File: src/rtl/pmb_telemetry_snap_if.sv
// -----------------------------------------------------------------------------
// pmb_telemetry_snap_if
// Byte-read bus of the PMB telemetry block.
//   rd_en    : byte read strobe (host -> block)
//   rd_addr  : byte address, sampled when rd_en=1 (host -> block)
//   rd_data  : registered read data (block -> host)
//   rd_ack   : one-cycle acknowledge, one cycle after rd_en (block -> host)
// The host side uses the master modport, the telemetry block the slave modport.
// -----------------------------------------------------------------------------
interface pmb_telemetry_snap_if #(
   parameter int AWIDTH = 8
) ();

   logic              rd_en;
   logic [AWIDTH-1:0] rd_addr;
   logic [7:0]        rd_data;
   logic              rd_ack;

   modport master (
      output rd_en,
      output rd_addr,
      input  rd_data,
      input  rd_ack
   );

   modport slave (
      input  rd_en,
      input  rd_addr,
      output rd_data,
      output rd_ack
   );

endinterface

File: src/rtl/pmb_telemetry_snap.sv
// -----------------------------------------------------------------------------
// pmb_telemetry_snap
// Captures NCHAN post-processed ADC channel values, tracks a per-channel peak,
// keeps sticky new-data / overrun flags and serves all of it over a registered
// byte-read port. Reading a low byte latches the matching high byte into a
// shadow register so a multi-byte value is always read coherently.
//
// Ports:
//   wr_clk     : clock
//   reset      : asynchronous, active-low reset
//   ch_data    : packed channel values, channel k at [k*DWIDTH +: DWIDTH]
//   ch_valid   : per-channel one-cycle update strobe
//   pk_clr     : per-channel peak clear strobe
//   rd_bus     : byte-read bus (rd_en, rd_addr, rd_data, rd_ack), slave side
//   new_flags  : sticky new-data flags (register outputs)
//   ovr_flags  : sticky overrun flags (register outputs)
//
// Byte map, offsets from BASE_ADDR, channel k:
//   4k+0 live[7:0] (loads live shadow), 4k+1 live shadow,
//   4k+2 peak[7:0] (loads peak shadow), 4k+3 peak shadow,
//   4*NCHAN new_flags (clear-on-read), 4*NCHAN+1 ovr_flags (clear-on-read).
// -----------------------------------------------------------------------------
module pmb_telemetry_snap #(
   parameter int          NCHAN     = 6,
   parameter int          DWIDTH    = 11,
   parameter int unsigned BASE_ADDR = 8'h98,
   parameter int          AWIDTH    = 8
) (
   input  logic                    wr_clk,
   input  logic                    reset,
   input  logic [NCHAN*DWIDTH-1:0] ch_data,
   input  logic [NCHAN-1:0]        ch_valid,
   input  logic [NCHAN-1:0]        pk_clr,
   pmb_telemetry_snap_if.slave     rd_bus,
   output logic [NCHAN-1:0]        new_flags,
   output logic [NCHAN-1:0]        ovr_flags
);

   localparam logic [AWIDTH-1:0] BASE_A  = AWIDTH'(BASE_ADDR);
   localparam logic [AWIDTH-1:0] NEW_OFS = AWIDTH'(4 * NCHAN);
   localparam logic [AWIDTH-1:0] OVR_OFS = AWIDTH'(4 * NCHAN + 1);

   // Upper bits of a channel value, zero-extended to one byte.
   function automatic logic [7:0] hi_byte(input logic [DWIDTH-1:0] value);
      hi_byte = 8'(value >> 8);
   endfunction

   // Low byte of a channel value.
   function automatic logic [7:0] lo_byte(input logic [DWIDTH-1:0] value);
      lo_byte = value[7:0];
   endfunction

   logic [DWIDTH-1:0] live_r        [NCHAN];
   logic [DWIDTH-1:0] peak_r        [NCHAN];
   logic [7:0]        shadow_live_r [NCHAN];
   logic [7:0]        shadow_pk_r   [NCHAN];
   logic [DWIDTH-1:0] slice_s       [NCHAN];
   logic [NCHAN-1:0]  new_r;
   logic [NCHAN-1:0]  ovr_r;
   logic [NCHAN-1:0]  new_nxt_s;
   logic [NCHAN-1:0]  ovr_nxt_s;
   logic [7:0]        rd_data_r;
   logic              rd_ack_r;

   logic [AWIDTH-1:0] offset_s;
   logic              rd_hit_s;
   logic [7:0]        rd_byte_s;
   logic [NCHAN-1:0]  live_lo_rd_s;
   logic [NCHAN-1:0]  live_hi_rd_s;
   logic [NCHAN-1:0]  pk_lo_rd_s;
   logic [NCHAN-1:0]  pk_hi_rd_s;
   logic              new_rd_s;
   logic              ovr_rd_s;

   // The lower-bound compare guards against the subtraction wrapping for
   // addresses below the map.
   assign offset_s = rd_bus.rd_addr - BASE_A;
   assign rd_hit_s = rd_bus.rd_en && (rd_bus.rd_addr >= BASE_A);

   // Address decode and read-data AND-OR mux; out-of-map reads select nothing.
   always_comb begin
      rd_byte_s    = 8'h00;
      live_lo_rd_s = '0;
      live_hi_rd_s = '0;
      pk_lo_rd_s   = '0;
      pk_hi_rd_s   = '0;
      new_rd_s     = rd_hit_s && (offset_s == NEW_OFS);
      ovr_rd_s     = rd_hit_s && (offset_s == OVR_OFS);
      for (int k = 0; k < NCHAN; k++) begin
         live_lo_rd_s[k] = rd_hit_s && (offset_s == AWIDTH'(4 * k));
         live_hi_rd_s[k] = rd_hit_s && (offset_s == AWIDTH'(4 * k + 1));
         pk_lo_rd_s[k]   = rd_hit_s && (offset_s == AWIDTH'(4 * k + 2));
         pk_hi_rd_s[k]   = rd_hit_s && (offset_s == AWIDTH'(4 * k + 3));
         rd_byte_s = rd_byte_s
                   | ({8{live_lo_rd_s[k]}} & lo_byte(live_r[k]))
                   | ({8{live_hi_rd_s[k]}} & shadow_live_r[k])
                   | ({8{pk_lo_rd_s[k]}}   & lo_byte(peak_r[k]))
                   | ({8{pk_hi_rd_s[k]}}   & shadow_pk_r[k]);
      end
      rd_byte_s = rd_byte_s
                | ({8{new_rd_s}} & 8'(new_r))
                | ({8{ovr_rd_s}} & 8'(ovr_r));
   end

   // Flag next-state: a new sample always sets new_flags, even over a
   // clear-on-read; overrun only when an unread sample is overwritten.
   always_comb begin
      new_nxt_s = ch_valid | (new_r & ~{NCHAN{new_rd_s}});
      ovr_nxt_s = (ch_valid & new_r & ~{NCHAN{new_rd_s}})
                | (ovr_r & ~{NCHAN{ovr_rd_s}});
   end

   // Sticky flag registers.
   always_ff @(posedge wr_clk or negedge reset) begin
      if (!reset) begin
         new_r <= '0;
         ovr_r <= '0;
      end else begin
         new_r <= new_nxt_s;
         ovr_r <= ovr_nxt_s;
      end
   end

   // Registered read port; a read in flight is dropped by reset.
   always_ff @(posedge wr_clk or negedge reset) begin
      if (!reset) begin
         rd_data_r <= 8'h00;
         rd_ack_r  <= 1'b0;
      end else begin
         rd_ack_r <= rd_bus.rd_en;
         if (rd_bus.rd_en) begin
            rd_data_r <= rd_byte_s;
         end
      end
   end

   for (genvar k = 0; k < NCHAN; k++) begin : g_chan
      assign slice_s[k] = ch_data[k*DWIDTH +: DWIDTH];

      // Live value and peak; a same-cycle update overrides a peak clear.
      always_ff @(posedge wr_clk or negedge reset) begin
         if (!reset) begin
            live_r[k] <= '0;
            peak_r[k] <= '0;
         end else begin
            if (ch_valid[k]) begin
               live_r[k] <= slice_s[k];
               if (pk_clr[k] || (slice_s[k] > peak_r[k])) begin
                  peak_r[k] <= slice_s[k];
               end
            end else if (pk_clr[k]) begin
               peak_r[k] <= '0;
            end
         end
      end

      // Shadows latch the pre-update value, matching the low byte returned.
      always_ff @(posedge wr_clk or negedge reset) begin
         if (!reset) begin
            shadow_live_r[k] <= 8'h00;
            shadow_pk_r[k]   <= 8'h00;
         end else begin
            if (live_lo_rd_s[k]) begin
               shadow_live_r[k] <= hi_byte(live_r[k]);
            end
            if (pk_lo_rd_s[k]) begin
               shadow_pk_r[k] <= hi_byte(peak_r[k]);
            end
         end
      end
   end

   assign rd_bus.rd_data = rd_data_r;
   assign rd_bus.rd_ack  = rd_ack_r;
   assign new_flags      = new_r;
   assign ovr_flags      = ovr_r;

endmodule

File: src/flat_wrapper.sv
// flat-port wrapper written by rule: the top's interface ports become plain ports
module pmb_telemetry_snap_flat 
#(
   parameter int          NCHAN     = 6,
   parameter int          DWIDTH    = 11,
   parameter int unsigned BASE_ADDR = 8'h98,
   parameter int          AWIDTH    = 8
)
  (wr_clk, reset, ch_data, ch_valid, pk_clr, new_flags, ovr_flags, rd_bus_rd_en, rd_bus_rd_addr, rd_bus_rd_data, rd_bus_rd_ack);
  pmb_telemetry_snap_if #(.AWIDTH(AWIDTH)) rd_bus_i ();
  input  logic wr_clk;
  input  logic reset;
  input  logic [NCHAN*DWIDTH-1:0] ch_data;
  input  logic [NCHAN-1:0] ch_valid;
  input  logic [NCHAN-1:0] pk_clr;
  output logic [NCHAN-1:0] new_flags;
  output logic [NCHAN-1:0] ovr_flags;
  input wire logic [$bits(rd_bus_i.rd_en)-1:0] rd_bus_rd_en;
  input wire logic [$bits(rd_bus_i.rd_addr)-1:0] rd_bus_rd_addr;
  output wire logic [$bits(rd_bus_i.rd_data)-1:0] rd_bus_rd_data;
  output wire logic [$bits(rd_bus_i.rd_ack)-1:0] rd_bus_rd_ack;
  assign rd_bus_i.rd_en = rd_bus_rd_en;
  assign rd_bus_i.rd_addr = rd_bus_rd_addr;
  assign rd_bus_rd_data = rd_bus_i.rd_data;
  assign rd_bus_rd_ack = rd_bus_i.rd_ack;
  pmb_telemetry_snap #(.NCHAN(NCHAN), .DWIDTH(DWIDTH), .BASE_ADDR(BASE_ADDR), .AWIDTH(AWIDTH)) u_core (.wr_clk(wr_clk), .reset(reset), .ch_data(ch_data), .ch_valid(ch_valid), .pk_clr(pk_clr), .rd_bus(rd_bus_i), .new_flags(new_flags), .ovr_flags(ovr_flags));
endmodule
File: config.mk
export PLATFORM = ihp-sg13g2
export DESIGN_NAME = pmb_telemetry_snap_flat
export DESIGN_NICKNAME = d
export VERILOG_FILES = /design/src/rtl/pmb_telemetry_snap_if.sv /design/src/rtl/pmb_telemetry_snap.sv /design/src/flat_wrapper.sv
export SDC_FILE = /design/constraint.sdc
export NUM_CORES = 1
export LEC_CHECK = 0
export ABC_AREA = 1
export BUFFER_PORTS_ARGS = -buffer_cell sg13g2_buf_4
export CAP_MARGIN = 20
export CORE_AREA = 35 35 232 235
export CTS_BUF_LIST = sg13g2_buf_8 sg13g2_buf_16
export CTS_CLUSTER_DIAMETER = 30
export DETAILED_ROUTE_END_ITERATION = 12
export DIE_AREA = 0 0 267 270
export GPL_TIMING_DRIVEN = 0
export HOLD_SLACK_MARGIN = 0.08
export PLACE_DENSITY_LB_ADDON = 0.1
export SKIP_CTS_REPAIR_TIMING = 1
export SYNTH_ARGS = -nofsm -noshare
export SYNTH_HDL_FRONTEND = slang
export SYNTH_SLANG_ARGS = --single-unit
File: constraint.sdc
create_clock -name wr_clk -period 2.2 [get_ports wr_clk]
set_clock_uncertainty 0.1 [all_clocks]
set_input_delay 0.33 -clock wr_clk [delete_from_list [all_inputs] [get_ports wr_clk]]
set_output_delay 0.33 -clock wr_clk [all_outputs]
set_load 0.01 [all_outputs]
== After elaboration in Yosys (flattened, before gate mapping) ==
Index checks and enable logic that the tools add are counted.
Storage, ports and cells
  flip-flop bits (word level): 189
  latch bits: 0
  RAM bits: 0
  ROM bits: 0
  memories: 0
Cells by class
  $add $sub $neg: 1
  $mul: 0
  div/mod/pow operators: 0
  magnitude comparators: 7
  equal/unequal tests: 31
  shift-type cells: 0
  muxes and demuxes: 18
  bitwise operators: 59
  reductions and logical operators: 46
Operators by type and width (count)
  $or A8 B8 Y8: 25
  $mux W11: 18
  $and A8 B3 Y8: 12
  $and A8 B8 Y8: 12
  $eq A8 B5 Y1 const B: 10
  $gt A11 B11 Y1: 6
  $eq A8 B4 Y1 const B: 8
  $eq A8 B3 Y1 const B: 4
  $logic_and A1 B1 Y1: 27
  $and A6 B6 Y6: 4
  $and A8 B6 Y8: 2
  $eq A8 B2 Y1 const B: 2
  $ne A2 B1 Y1 const B: 6
  $not A6 Y6: 2
  $or A6 B6 Y6: 2
  $reduce_and A2 Y1: 6
  $reduce_bool A2 Y1: 6
  $eq A8 B1 Y1 const B: 1
  $ge A8 B8 Y1 const B: 1
  $logic_not A8 Y1: 1
  $sub A8 B8 Y8 const B: 1
  $logic_or A1 B1 Y1: 6

== Logic depth before layout (Yosys ltp) ==
Gate-level depths: netlist of run 1.
  depth in word-level cells: 29
  depth in mapped cells: 19

== Least setup slack after synthesis of run 1 ==
No wires, ideal clock.
  kind: input to register
  from: in rd_bus_rd_addr[4]
  to: reg u_core.rd_data_r[3], in the netlist u_core.rd_bus.rd_data[3]
  library setup time: 0.118 ns
  arrival: 1.341 ns
  data required time: 1.982 ns
  setup slack: 0.641 ns
  cell stages on the path: 15
  buffers on the path: 1
  cell sequence: nand2_2 a21oi_2 o21ai_1 nor3_2 nand2_2 nor2_2 nand2_2 buf_8 inv_4 nand2_2 o21ai_1 nor2_1 nand2_2 nor2_2 nor2_2
On the way
  word-level cells in the longest chain between the ends: 29
  elaborated cells between the ends (all ways): 106
  classes of those cells: 1 x add/sub; 1 x order compare; 25 x eq/ne; 51 x bitwise; 28 x reduce/logical
Ends and longest elaborated chain
  from (decl): line flat_wrapper.sv:19  | input wire logic [$bits(rd_bus_i.rd_addr)-1:0] rd_bus_rd_addr;
  $sub A8 B8 Y8 or $ge A8 B8 Y1 (tied branches): line pmb_telemetry_snap.sv:77, pmb_telemetry_snap.sv:78
  $eq A8 B1 Y1, or another cell as far along: line pmb_telemetry_snap.sv:91  | live_hi_rd_s[k] = rd_hit_s && (offset_s == AWIDTH'(4 * k + 1));
  $logic_and A1 B1 Y1 (on tied branches): line pmb_telemetry_snap.sv:91, pmb_telemetry_snap.sv:90
  $and A8 B3 Y8 or $and A8 B8 Y8 (tied branches): line pmb_telemetry_snap.sv:96, pmb_telemetry_snap.sv:95
  $or A8 B8 Y8: line pmb_telemetry_snap.sv:96  | | ({8{live_hi_rd_s[k]}} & shadow_live_r[k])
  $or A8 B8 Y8: line pmb_telemetry_snap.sv:97  | | ({8{pk_lo_rd_s[k]}} & lo_byte(peak_r[k]))
  $or A8 B8 Y8: line pmb_telemetry_snap.sv:98  | | ({8{pk_hi_rd_s[k]}} & shadow_pk_r[k]);
  $or A8 B8 Y8: line pmb_telemetry_snap.sv:95  | | ({8{live_lo_rd_s[k]}} & lo_byte(live_r[k]))
  [... 13 more ...]
  $or A8 B8 Y8: line pmb_telemetry_snap.sv:97
  $or A8 B8 Y8: line pmb_telemetry_snap.sv:98
  $or A8 B8 Y8: line pmb_telemetry_snap.sv:95
  $or A8 B8 Y8: line pmb_telemetry_snap.sv:96
  $or A8 B8 Y8: line pmb_telemetry_snap.sv:97
  $or A8 B8 Y8: line pmb_telemetry_snap.sv:98
  $or A8 B8 Y8: line pmb_telemetry_snap.sv:101  | | ({8{new_rd_s}} & 8'(new_r))
  $or A8 B8 Y8 *: line pmb_telemetry_snap.sv:102  | | ({8{ovr_rd_s}} & 8'(ovr_r));
  to (signal assigned): line pmb_telemetry_snap.sv:132  | rd_data_r <= rd_byte_s;
  to (decl): line pmb_telemetry_snap.sv:62  | logic [7:0] rd_data_r;
Mark *: on every way between the ends. The rest lies on a longest branch, timed or not.
A chain may end at the register's enable or synchronous reset.

== Worst setup path after layout of run 1 ==
  from: in ch_data[61]
  to: reg u_core.peak_r[3] (netlist name)
On the way
  word-level cells in the longest chain between the ends: 4
Ends and longest elaborated chain
  from (decl): line flat_wrapper.sv:13  | input logic [NCHAN*DWIDTH-1:0] ch_data;
  $gt A11 B11 Y1: line pmb_telemetry_snap.sv:148  | if (pk_clr[k] || (slice_s[k] > peak_r[k])) begin
  $logic_or A1 B1 Y1: line pmb_telemetry_snap.sv:148
  $ne A2 B1 Y1 (no line)
  $reduce_and A2 Y1 (no line)
  to (signal, indexed assignment): line pmb_telemetry_snap.sv:149  | peak_r[k] <= slice_s[k];
  to (decl): line pmb_telemetry_snap.sv:54  | logic [DWIDTH-1:0] peak_r [NCHAN];
No other way between the ends.

==> results of run 1 <==
[report_power, final]
part	switching [W]	internal [W]
Sequential	0.0000923	0.00488
Combinational	0.000471	0.000349
Clock	0.00108	0.00216
[logic make-up (layout without fill, tap and decap cells)]
kind of cell	count (synthesis)	after routing	share of synthesized area, %
and+or+nand+nor	733	733	31.48
buffers and inverters	296	597	9.903
AOI/OAI and AO/OA	192	192	9.688
DFF	189	189	48.64
muxes	3	3	0.2859
[cell usage in the layout, fill, tap and decap left out, types with 16 or more instances in the layout]
master         netlist  routed
nand3_1            126     126
nand2b_1            49      49
inv_1              229     232
dfrbpq_1           189     189
buf_4                7     111
nand2_1            316     316
a22oi_1             27      27
buf_8                4      37
nor3_1              23      23
nor2_1             120     120
dlygate4sd3_1        0      65
buf_16               0      16
nor4_1              16      16
buf_1               35     115
a21oi_1             16      16
o21ai_1            135     135
buf_2               18      18
nor2b_1             38      38
[final cells by class]
type                    count  share of cell area, %
multi-input cells         928                  33.29
repair buffers            249                  13.29
inverters                 232                  5.365
clock buffers              49                  6.344
flip-flops and latches    189                  39.05
plain buffers              64                  2.587
clock inverters             3                0.06888
[worst paths after layout]
check	startpoint	end	slack (ns)
setup / recovery	ch_data[61]	u_core.peak_r[3]$_DFFE_PN0P_	0.34
hold reg to reg	u_core.shadow_live_r[10]$_DFFE_PN0P_	u_core.shadow_live_r[10]$_DFFE_PN0P_	0.19
max in group asynchronous	reset	u_core.peak_r[38]$_DFFE_PN0P_	0.66
setup reg to reg	u_core.peak_r[13]$_DFFE_PN0P_	u_core.peak_r[19]$_DFFE_PN0P_	0.51
min in group asynchronous	reset	u_core.shadow_pk_r[34]$_DFFE_PN0P_	0.46
hold / removal	pk_clr[5]	u_core.peak_r[0]$_DFFE_PN0P_	0.1
[registers in the layout (all words and copies together), names as in the netlist]
| signal | flops |
|---|---|
| u_core.ovr_flags | 6 |
| u_core.live_r | 66 |
| u_core.shadow_pk_r | 18 |
| u_core.shadow_live_r | 18 |
| u_core.rd_bus.rd_data | 8 |
| u_core.peak_r | 66 |
| u_core.new_flags | 6 |
| u_core.rd_bus.rd_ack | 1 |
[metal layers]
| metal | up-vias | wire [µm] | track usage, % |
|---|---|---|---|
| Metal1 | 5211 | - | - |
| Metal5 | - | 0 | 0 |
| Metal4 | 0 | 1965 | 0.09420 |
| Metal2 | 4598 | 25620 | 21.71 |
| Metal3 | 259 | 20480 | 13.27 |
[critical path: cells and delay by family]
family / cells / cell delay [ns]
AO/OA/AOI/OAI: 1 / 0.07
AND/OR/NAND/NOR: 12 / 0.77
buffers and inverters: 6 / 0.84
[per-stage QoR]
step	setup slack (ns)	util (%)	hold WS [ns]	instances	cell area, µm²
after floorplan	0.6411	-	0.1655	1413	19040
after global placement	0.2115	53.11	0.1800	1517	20550
after detailed placement	0.02402	54.62	0.1809	1597	21130
after CTS	0.4205	58.55	-0.08405	1649	22650
after global routing	0.2005	61.29	0.08265	1714	23710
final	0.3370	61.29	0.09604	1714	23710
==> results.sh, run 1 <==
export IMPL_status="finished with violations"
export IMPL_violations="fanout limit"
export IMPL_finalWirelength_um=48070
export IMPL_cp_arrival_ns=2.01
export IMPL_rsz0062_at_grt="no"
export IMPL_power_total_w=0.009039
export IMPL_max_cap_violations=0
export IMPL_slowest_stage="dlygate4sd3_1"
export IMPL_via_per_inst=5.874
export IMPL_synth_top_area_cell="dfrbpq_1"
export IMPL_worstMarginPinSlew_ns=0.2961
export IMPL_hold_viol=0
export IMPL_syn_nets=1502
export IMPL_end_kind="flip-flop"
export IMPL_clk_latency_ns=0.38
export IMPL_first_global_vias=10100
export IMPL_finalNetCount=1802
export IMPL_grt_pass1_wl_um=71010
export IMPL_fill_cells=2088
export IMPL_max_freq_ghz=0.5368
export IMPL_power_density_nw_per_um2=381.3
export IMPL_initial_utilization_pct=49.21
export IMPL_drive_gt1_share_pct=12.43
export IMPL_taps=0
export IMPL_cts_sinks=189
export IMPL_path_cells="dlygate4sd3_1, buf_4, inv_1, nand2_1, nor2b_1, inv_1, nor3_1, o21ai_1, nand2_1, nand2b_1, nand2_1, nand2_1, nand2_1, nand2_1, nand2_1, buf_2, buf_1, nand2b_1, nand2_1"
export IMPL_ant_nets=0
export IMPL_design_die_area_um2=72090
export IMPL_synth_area_leaders="dfrbpq_1 49%, nand2_1 12%, inv_1 6.5%"
export IMPL_worstSetupPathType="input port to flip-flop"
export IMPL_dr_pass1_iters=4
export IMPL_reg2reg_depth=19
export IMPL_irDropWorstVdd_mv=11.33
export IMPL_drc_errors=0
export IMPL_slew_headroom_pct=88.19
export IMPL_cts_buffers=49
export IMPL_worst_hold_path_type="input port to flip-flop"
export IMPL_grt_max_degree=17
export IMPL_port_buffers=104
export IMPL_cts_buffer_depth=3
export IMPL_setup_tns_ns=0
export IMPL_hold_depth=4
export IMPL_htree_num_levels=5
export IMPL_antenna_found_initial=0
export IMPL_period_share_pct=84.68
export IMPL_cts_root_buf="buf_8"
export IMPL_vias=10070
export IMPL_antenna_cells=0
export IMPL_min_period_ns=1.863
export IMPL_start_kind="input port"
export IMPL_cts_clk_slew_worst_paths_ns=0.03
export IMPL_synth_distinct_cells=32
export IMPL_syn_area_um2=19040
export IMPL_cpPeakStageDelay_ns=0.36
export IMPL_core_um2=38680
export IMPL_yosysMostFrequentCell="nand2_1"
export IMPL_synth_warnings=1
export IMPL_setup_violations=0
export IMPL_track_usage_pct=8.547
export IMPL_yosysSeqAreaShare_pct=48.64
export IMPL_multi_input_area_um2=7893
export IMPL_initialDrtViolationCount=629
export IMPL_dp_hpwl_um=38930
export IMPL_synth_top_area_share_pct=48.64
export IMPL_synth_cells=1413
export IMPL_drv_fanout=1
export IMPL_cts_tree="done"
export IMPL_num_io_pins=110
export IMPL_ys_flop_type="dfrbpq_1"
export IMPL_synth_area_per_cell_um2=13.47
export IMPL_die_height_um=270
export IMPL_wl_per_cell_um=28.04
export IMPL_gp_congestion=0.5223
export IMPL_rows=52
export IMPL_crit_top_cell="nand2_1"
export IMPL_synth_common_cells="316 x nand2_1, 229 x inv_1, 189 x dfrbpq_1, 135 x o21ai_1, 126 x nand3_1"
export IMPL_cp_required_ns=2.35
export IMPL_area_growth_pct=24.54
export IMPL_ff_latch_area_um2=9259
export IMPL_slew_viol_final=0
export IMPL_die_w_um=267
export IMPL_grt_remaining_overflow=0
export IMPL_crit_fanout=8
export IMPL_synth_seq_cells=189
export IMPL_p_leak_nw=1088
No activity file was read; power rests on OpenSTA's default activity.
==> run 2: changes to the inputs <==
==> constraint.sdc (replaced) <==
create_clock -name wr_clk -period 1.7 [get_ports wr_clk]
set_clock_uncertainty 0.1 [all_clocks]
set_input_delay 0.255 -clock wr_clk [delete_from_list [all_inputs] [get_ports wr_clk]]
set_output_delay 0.255 -clock wr_clk [all_outputs]
set_load 0.01 [all_outputs]
==> results.sh, run 2 (same netlist as run 1, synthesis figures left out) <==
export IMPL_status="finished with violations"
export IMPL_violations="fanout limit"
export IMPL_crit_top_cell="nand2_2"
export IMPL_cts_sinks=189
export IMPL_grt_max_degree=17
export IMPL_ff_latch_area_um2=9259
export IMPL_final_cell_mix="315 x nand2_1, 231 x inv_1, 189 x dfrbpq_1"
export IMPL_grt_remaining_overflow=0
export IMPL_cp_arrival_ns=1.79
export IMPL_path_cells="buf_4, nand2_2, a21oi_2, o21ai_1, nor3_2, nand2_2, nor2_2, buf_2, nand2_2, buf_8, buf_2, o21ai_1, nor2_1, nand2_2, nor2_2, nor2_2"
export IMPL_slew_viol_final=0
export IMPL_cts_buffer_depth=3
export IMPL_hold_viol=0
export IMPL_via_per_inst=5.861
export IMPL_rows=52
export IMPL_reg_largest_list="u_core.live_r: 66 flops, u_core.peak_r: 66 flops"
export IMPL_cts_clk_slew_worst_paths_ns=0.03
export IMPL_antenna_found_initial=0
export IMPL_initialDrtViolationCount=624
export IMPL_clk_latency_ns=0.38
export IMPL_wl_per_cell_um=27.77
export IMPL_irDropWorstVdd_mv=9.463
export IMPL_gp_congestion=0.5223
export IMPL_die_w_um=267
export IMPL_cts_tree="done"
export IMPL_htree_num_levels=5
export IMPL_end_kind="flip-flop"
export IMPL_cp_required_ns=1.86
export IMPL_worst_hold_path_type="input port to flip-flop"
export IMPL_drive_gt1_share_pct=14.16
export IMPL_worstSetupPathType="input port to flip-flop"
export IMPL_fill_cells=2047
export IMPL_crit_fanout=8
export IMPL_p_sw_w=0.002148
export IMPL_cpPeakStageDelay_ns=0.21
export IMPL_rsz0062_at_grt="yes"
export IMPL_timing_hold_ws_ns=0.08079
export IMPL_setup_violations=0
export IMPL_ant_nets=0
export IMPL_p_leak_nw=1061
export IMPL_start_kind="input port"
export IMPL_worst_r2r_setup_slack_ns=0.12
export IMPL_drc_errors=0
export IMPL_finalNetCount=1840
export IMPL_swShare_pct=18.26
export IMPL_dr_pass1_iters=4
export IMPL_area_growth_pct=27.83
export IMPL_power_density_nw_per_um2=483.4
export IMPL_instances_no_fill=1752
export IMPL_highest_layer="Metal5"
export IMPL_multi_input_area_um2=7954
export IMPL_wl_metal2_um=26020
export IMPL_dp_hpwl_um=38930
export IMPL_period_share_pct=95.93
export IMPL_taps=0
export IMPL_power_share_combinational_pct=9.5
export IMPL_layout_commonest_cell="nand2_1"
export IMPL_cp_top_family="simple AND/OR/NAND/NOR gates"
export IMPL_dr_wl_metal4_um=1932
export IMPL_p_seq_share_pct=54.7
export IMPL_crit_buf_inv=4
export IMPL_max_cap_violations=0
export IMPL_grt_pass1_wl_um=71010
export IMPL_slew_headroom_pct=89.40
export IMPL_vias=10270
export IMPL_cts_buffers=49
export IMPL_cts_root_buf="buf_8"
export IMPL_intPower_w=0.009615
export IMPL_slowest_stage="nor3_2"
export IMPL_min_period_ns=1.631
export IMPL_core_um2=38680
export IMPL_p_clk_share_pct=35.8
export IMPL_dp_cells=1597
export IMPL_die_height_um=270
export IMPL_first_global_vias=10100
export IMPL_num_io_pins=110
export IMPL_wl_metal3_um=20700
export IMPL_drv_fanout=1
export IMPL_port_buffers=104
export IMPL_design_die_area_um2=72090
export IMPL_antenna_cells=0
export IMPL_worstMarginPinSlew_ns=0.2658
export IMPL_track_usage_pct=8.547
export IMPL_max_freq_ghz=0.6132
export IMPL_initial_utilization_pct=49.21
export IMPL_finalWirelength_um=48650
run 2: changes by cell type in the layout (fill, tap and decap cells not counted), moves of 3 or more:
| cell | previous run | this run |
|---|---|---|
| nor4_1 | 16 | 13 |
| buf_1 | 115 | 104 |
| nor2_2 | 10 | 15 |
| buf_4 | 111 | 114 |
| nor2_1 | 120 | 115 |
| buf_2 | 18 | 39 |
| dlygate4sd3_1 | 65 | 90 |
| nor4_2 | 0 | 3 |
run 2: path summary, 6_finish.rpt:
check                      cells past startpoint                                  from                              endpoint
hold reg to reg                                2  u_core.shadow_live_r[10]$_DFFE_PN0P_  u_core.shadow_live_r[10]$_DFFE_PN0P_
min in group asynchronous                      3                                 reset    u_core.shadow_pk_r[34]$_DFFE_PN0P_
setup reg to reg                              12         u_core.peak_r[65]$_DFFE_PN0P_         u_core.peak_r[57]$_DFFE_PN0P_
hold / removal                                 3                           ch_valid[0]         u_core.live_r[56]$_DFFE_PN0P_
max in group asynchronous                      6                                 reset         u_core.peak_r[38]$_DFFE_PN0P_
setup / recovery                              16                     rd_bus_rd_addr[3]  u_core.rd_bus.rd_data[3]$_DFFE_PN0P_
run 2: layout make-up:
type	instances	share of cell area (%)
Timing Repair Buffer	288	15.29
Clock inverter	3	0.06710
Clock buffer	49	6.181
Buffer	63	2.490
Multi-Input combinational cell	928	32.69
Sequential cell	189	38.05
Inverter	232	5.234
run 2: per-stage QoR:
stage | area (µm²) | worst slack, ns | power [W] | TNS, ns | util (%)
floorplan | 19040 | 0.2161 | 0.006980 | 0 | -
global placement | 20550 | -0.2135 | 0.007391 | -22.19 | 53.11
detailed placement | 21130 | -0.4010 | 0.007445 | -7.057 | 54.62
CTS | 22650 | -0.004516 | 0.01163 | -0.004516 | 58.55
global route | 24330 | -0.01421 | 0.01210 | -0.03468 | 62.91
finish | 24330 | 0.06927 | 0.01176 | 0 | 62.91
run 2: tightest hold or removal path: stages:
cell and delay, ns:
buf_1 0.11, nand2_1 0.10, o21ai_1 0.06
run 2: metal layers:
metal | vias to the layer above | global-route usage, %
Metal5 | - | 0
Metal4 | 2 | 0.09420
Metal3 | 282 | 13.27
Metal2 | 4701 | 21.71
Metal1 | 5284 | -
run 2: power groups by stage:
stage | sequential (W) | clock, W | combinational [W]
after global placement | 0.00649 | 0 | 0.000897
after global routing | 0.00646 | 0.00440 | 0.00124
final | 0.00644 | 0.00421 | 0.00112
after CTS | 0.00644 | 0.00422 | 0.000966
after floorplan | 0.00644 | 0 | 0.000537
after detailed placement | 0.00648 | 0 | 0.000960
==> run 3: changes to the inputs <==
--- a/config.mk
+++ b/config.mk
@@ -8,11 +8,11 @@
 export ABC_AREA = 1
 export BUFFER_PORTS_ARGS = -buffer_cell sg13g2_buf_4
 export CAP_MARGIN = 20
-export CORE_AREA = 35 35 232 235
+export CORE_AREA = 35 35 242 245
 export CTS_BUF_LIST = sg13g2_buf_8 sg13g2_buf_16
 export CTS_CLUSTER_DIAMETER = 30
 export DETAILED_ROUTE_END_ITERATION = 12
-export DIE_AREA = 0 0 267 270
+export DIE_AREA = 0 0 277 280
 export GPL_TIMING_DRIVEN = 0
 export HOLD_SLACK_MARGIN = 0.08
 export PLACE_DENSITY_LB_ADDON = 0.1
==> results.sh, run 3 (same netlist as run 1, synthesis figures left out) <==
export IMPL_grt_remaining_overflow=0
export IMPL_crit_fanout=8
export IMPL_worstSetupPathType="input port to flip-flop"
export IMPL_p_clk_share_pct=35.7
export IMPL_die_w_um=277
export IMPL_end_kind="flip-flop"
export IMPL_taps=0
export IMPL_rows=54
export IMPL_max_freq_ghz=0.5983
export IMPL_rsz0062_at_grt="yes"
export IMPL_layout_commonest_cell="nand2_1"
export IMPL_min_period_ns=1.671
export IMPL_hold_viol=0
export IMPL_r2r_start="u_core.peak_r[38]$_DFFE_PN0P_"
export IMPL_design_die_area_um2=77560
export IMPL_p_seq_share_pct=54.6
export IMPL_status="finished with violations"
export IMPL_ff_latch_area_um2=9266
export IMPL_num_io_pins=110
export IMPL_reg2reg_depth=17
export IMPL_dp_hpwl_um=39500
export IMPL_r2r_end="u_core.peak_r[38]$_DFFE_PN0P_"
export IMPL_cp_arrival_ns=1.83
export IMPL_final_cell_mix="315 x nand2_1, 232 x inv_1, 185 x dfrbpq_1"
export IMPL_antenna_found_initial=0
export IMPL_fill_cells=2352
export IMPL_final_core_util_pct=57.96
export IMPL_cp_endpoint="u_core.peak_r[38]$_DFFE_PN0P_"
export IMPL_max_cap_violations=0
export IMPL_cts_clk_slew_worst_paths_ns=0.03
export IMPL_slew_headroom_pct=89.08
export IMPL_slowest_stage="dlygate4sd3_1"
export IMPL_grt_max_degree=17
export IMPL_worstMarginPinSlew_ns=0.2739
export IMPL_cts_tree="done"
export IMPL_htree_num_levels=5
export IMPL_setup_violations=0
export IMPL_slew_viol_final=0
export IMPL_cts_root_buf="buf_8"
export IMPL_swShare_pct=18.37
export IMPL_irDropWorstVdd_mv=14.75
export IMPL_violations="fanout limit"
export IMPL_multi_input_area_um2=7969
export IMPL_cts_buffers=49
export IMPL_worst_r2r_setup_slack_ns=0.11
export IMPL_start_kind="input port"
export IMPL_port_buffers=104
export IMPL_wl_per_cell_um=28.43
export IMPL_track_usage_pct=8.098
export IMPL_reg_largest_list="u_core.live_r: 66 flops, u_core.peak_r: 66 flops"
export IMPL_vias=10350
export IMPL_power_density_nw_per_um2=482.2
export IMPL_finalNetCount=1841
export IMPL_die_height_um=280
export IMPL_hold_depth=3
export IMPL_finalWirelength_um=49830
export IMPL_gp_congestion=0.5053
export IMPL_crit_start="ch_data[25]"
export IMPL_core_um2=42230
export IMPL_worst_hold_path_type="input port to flip-flop"
export IMPL_cp_required_ns=1.86
export IMPL_drive_gt1_share_pct=14.49
export IMPL_placed_cell_area_um2=21120
export IMPL_intPower_w=0.009632
export IMPL_drc_errors=0
export IMPL_via_per_inst=5.902
export IMPL_power_share_combinational_pct=9.7
export IMPL_initial_utilization_pct=45.08
export IMPL_crit_top_cell="nand2_1"
export IMPL_dr_pass1_iters=5
export IMPL_worstHoldStart="ch_valid[4]"
export IMPL_cts_buffer_depth=3
export IMPL_p_sw_w=0.002168
export IMPL_antenna_cells=0
export IMPL_path_cells="dlygate4sd3_1, buf_4, inv_1, a22oi_1, inv_1, o21ai_1, nand2_1, nand2_1, nand2_1, nand2_1, nand2b_1, nand2_1, nand2_1, nand2_1, buf_2, buf_2, nand2_1, nand2_1"
export IMPL_initialDrtViolationCount=534
export IMPL_period_share_pct=98.31
export IMPL_clk_latency_ns=0.38
export IMPL_p_leak_nw=1270
export IMPL_cpPeakStageDelay_ns=0.35
export IMPL_grt_pass1_wl_um=71330
export IMPL_cts_sinks=189
export IMPL_first_global_vias=10020
export IMPL_drv_fanout=1
export IMPL_area_growth_pct=28.57
export IMPL_ant_nets=0
export IMPL_design_area_um2=24480
[run 3: area by class of cell]
type	count	share of cell area [%]
Timing Repair Buffer	288	15.67
Sequential cell	189	37.86
Inverter	232	5.196
Buffer	64	2.506
Clock inverter	3	0.06672
Clock buffer	49	6.145
Multi-Input combinational cell	928	32.56
[run 3: metrics by stage]
| step | power [W] | setup slack, ns | cells | hold slack [ns] | setup TNS [ns] |
|---|---|---|---|---|---|
| after floorplan | 0.006980 | 0.2161 | 1413 | 0.1655 | 0 |
| after global placement | 0.007401 | -0.2968 | 1517 | 0.1781 | -27.71 |
| after detailed placement | 0.007450 | -0.5185 | 1596 | 0.1813 | -10.32 |
| after CTS | 0.01165 | -0.1070 | 1648 | -0.1708 | -0.2941 |
| after global routing | 0.01216 | -0.03961 | 1753 | 0.09162 | -0.3700 |
| final | 0.01180 | 0.02870 | 1753 | 0.08295 | 0 |
[run 3: routing by layer]
layer | track usage (%) | up-vias | share of wire [%] | wire, µm
Metal2 | 20.56 | 4789 | 53 | 26630
Metal4 | 0.09416 | 0 | 4.1 | 2039
Metal3 | 12.59 | 267 | 42 | 21170
Metal5 | 0 | - | 0 | 0
Metal1 | - | 5290 | - | -
[run 3: how the worst min path moves through the flow]
stage,to,slack (ns)
after floorplan,u_core.shadow_live_r[41]$_DFFE_PN0P_,0.17
after global placement,u_core.shadow_live_r[0]$_DFFE_PN0P_,0.18
after detailed placement,u_core.shadow_live_r[0]$_DFFE_PN0P_,0.18
after CTS,u_core.rd_bus.rd_ack$_DFF_PN0_,-0.17
after global routing,u_core.live_r[13]$_DFFE_PN0P_,0.09
final,u_core.live_r[13]$_DFFE_PN0P_,0.08
[run 3: power groups by stage]
stage	combinational, W	clock, W	sequential (W)
global placement	0.000905	0	0.00650
detailed placement	0.000964	0	0.00649
finish	0.00114	0.00422	0.00644
CTS	0.000970	0.00424	0.00644
global route	0.00126	0.00443	0.00646
floorplan	0.000537	0	0.00644
[run 3: critical path: cells and delay by family]
| kind | cells | cell delay [ns] |
|---|---|---|
| compound gates | 2 | 0.22 |
| simple gates | 10 | 0.58 |
| buf+inv | 6 | 0.78 |
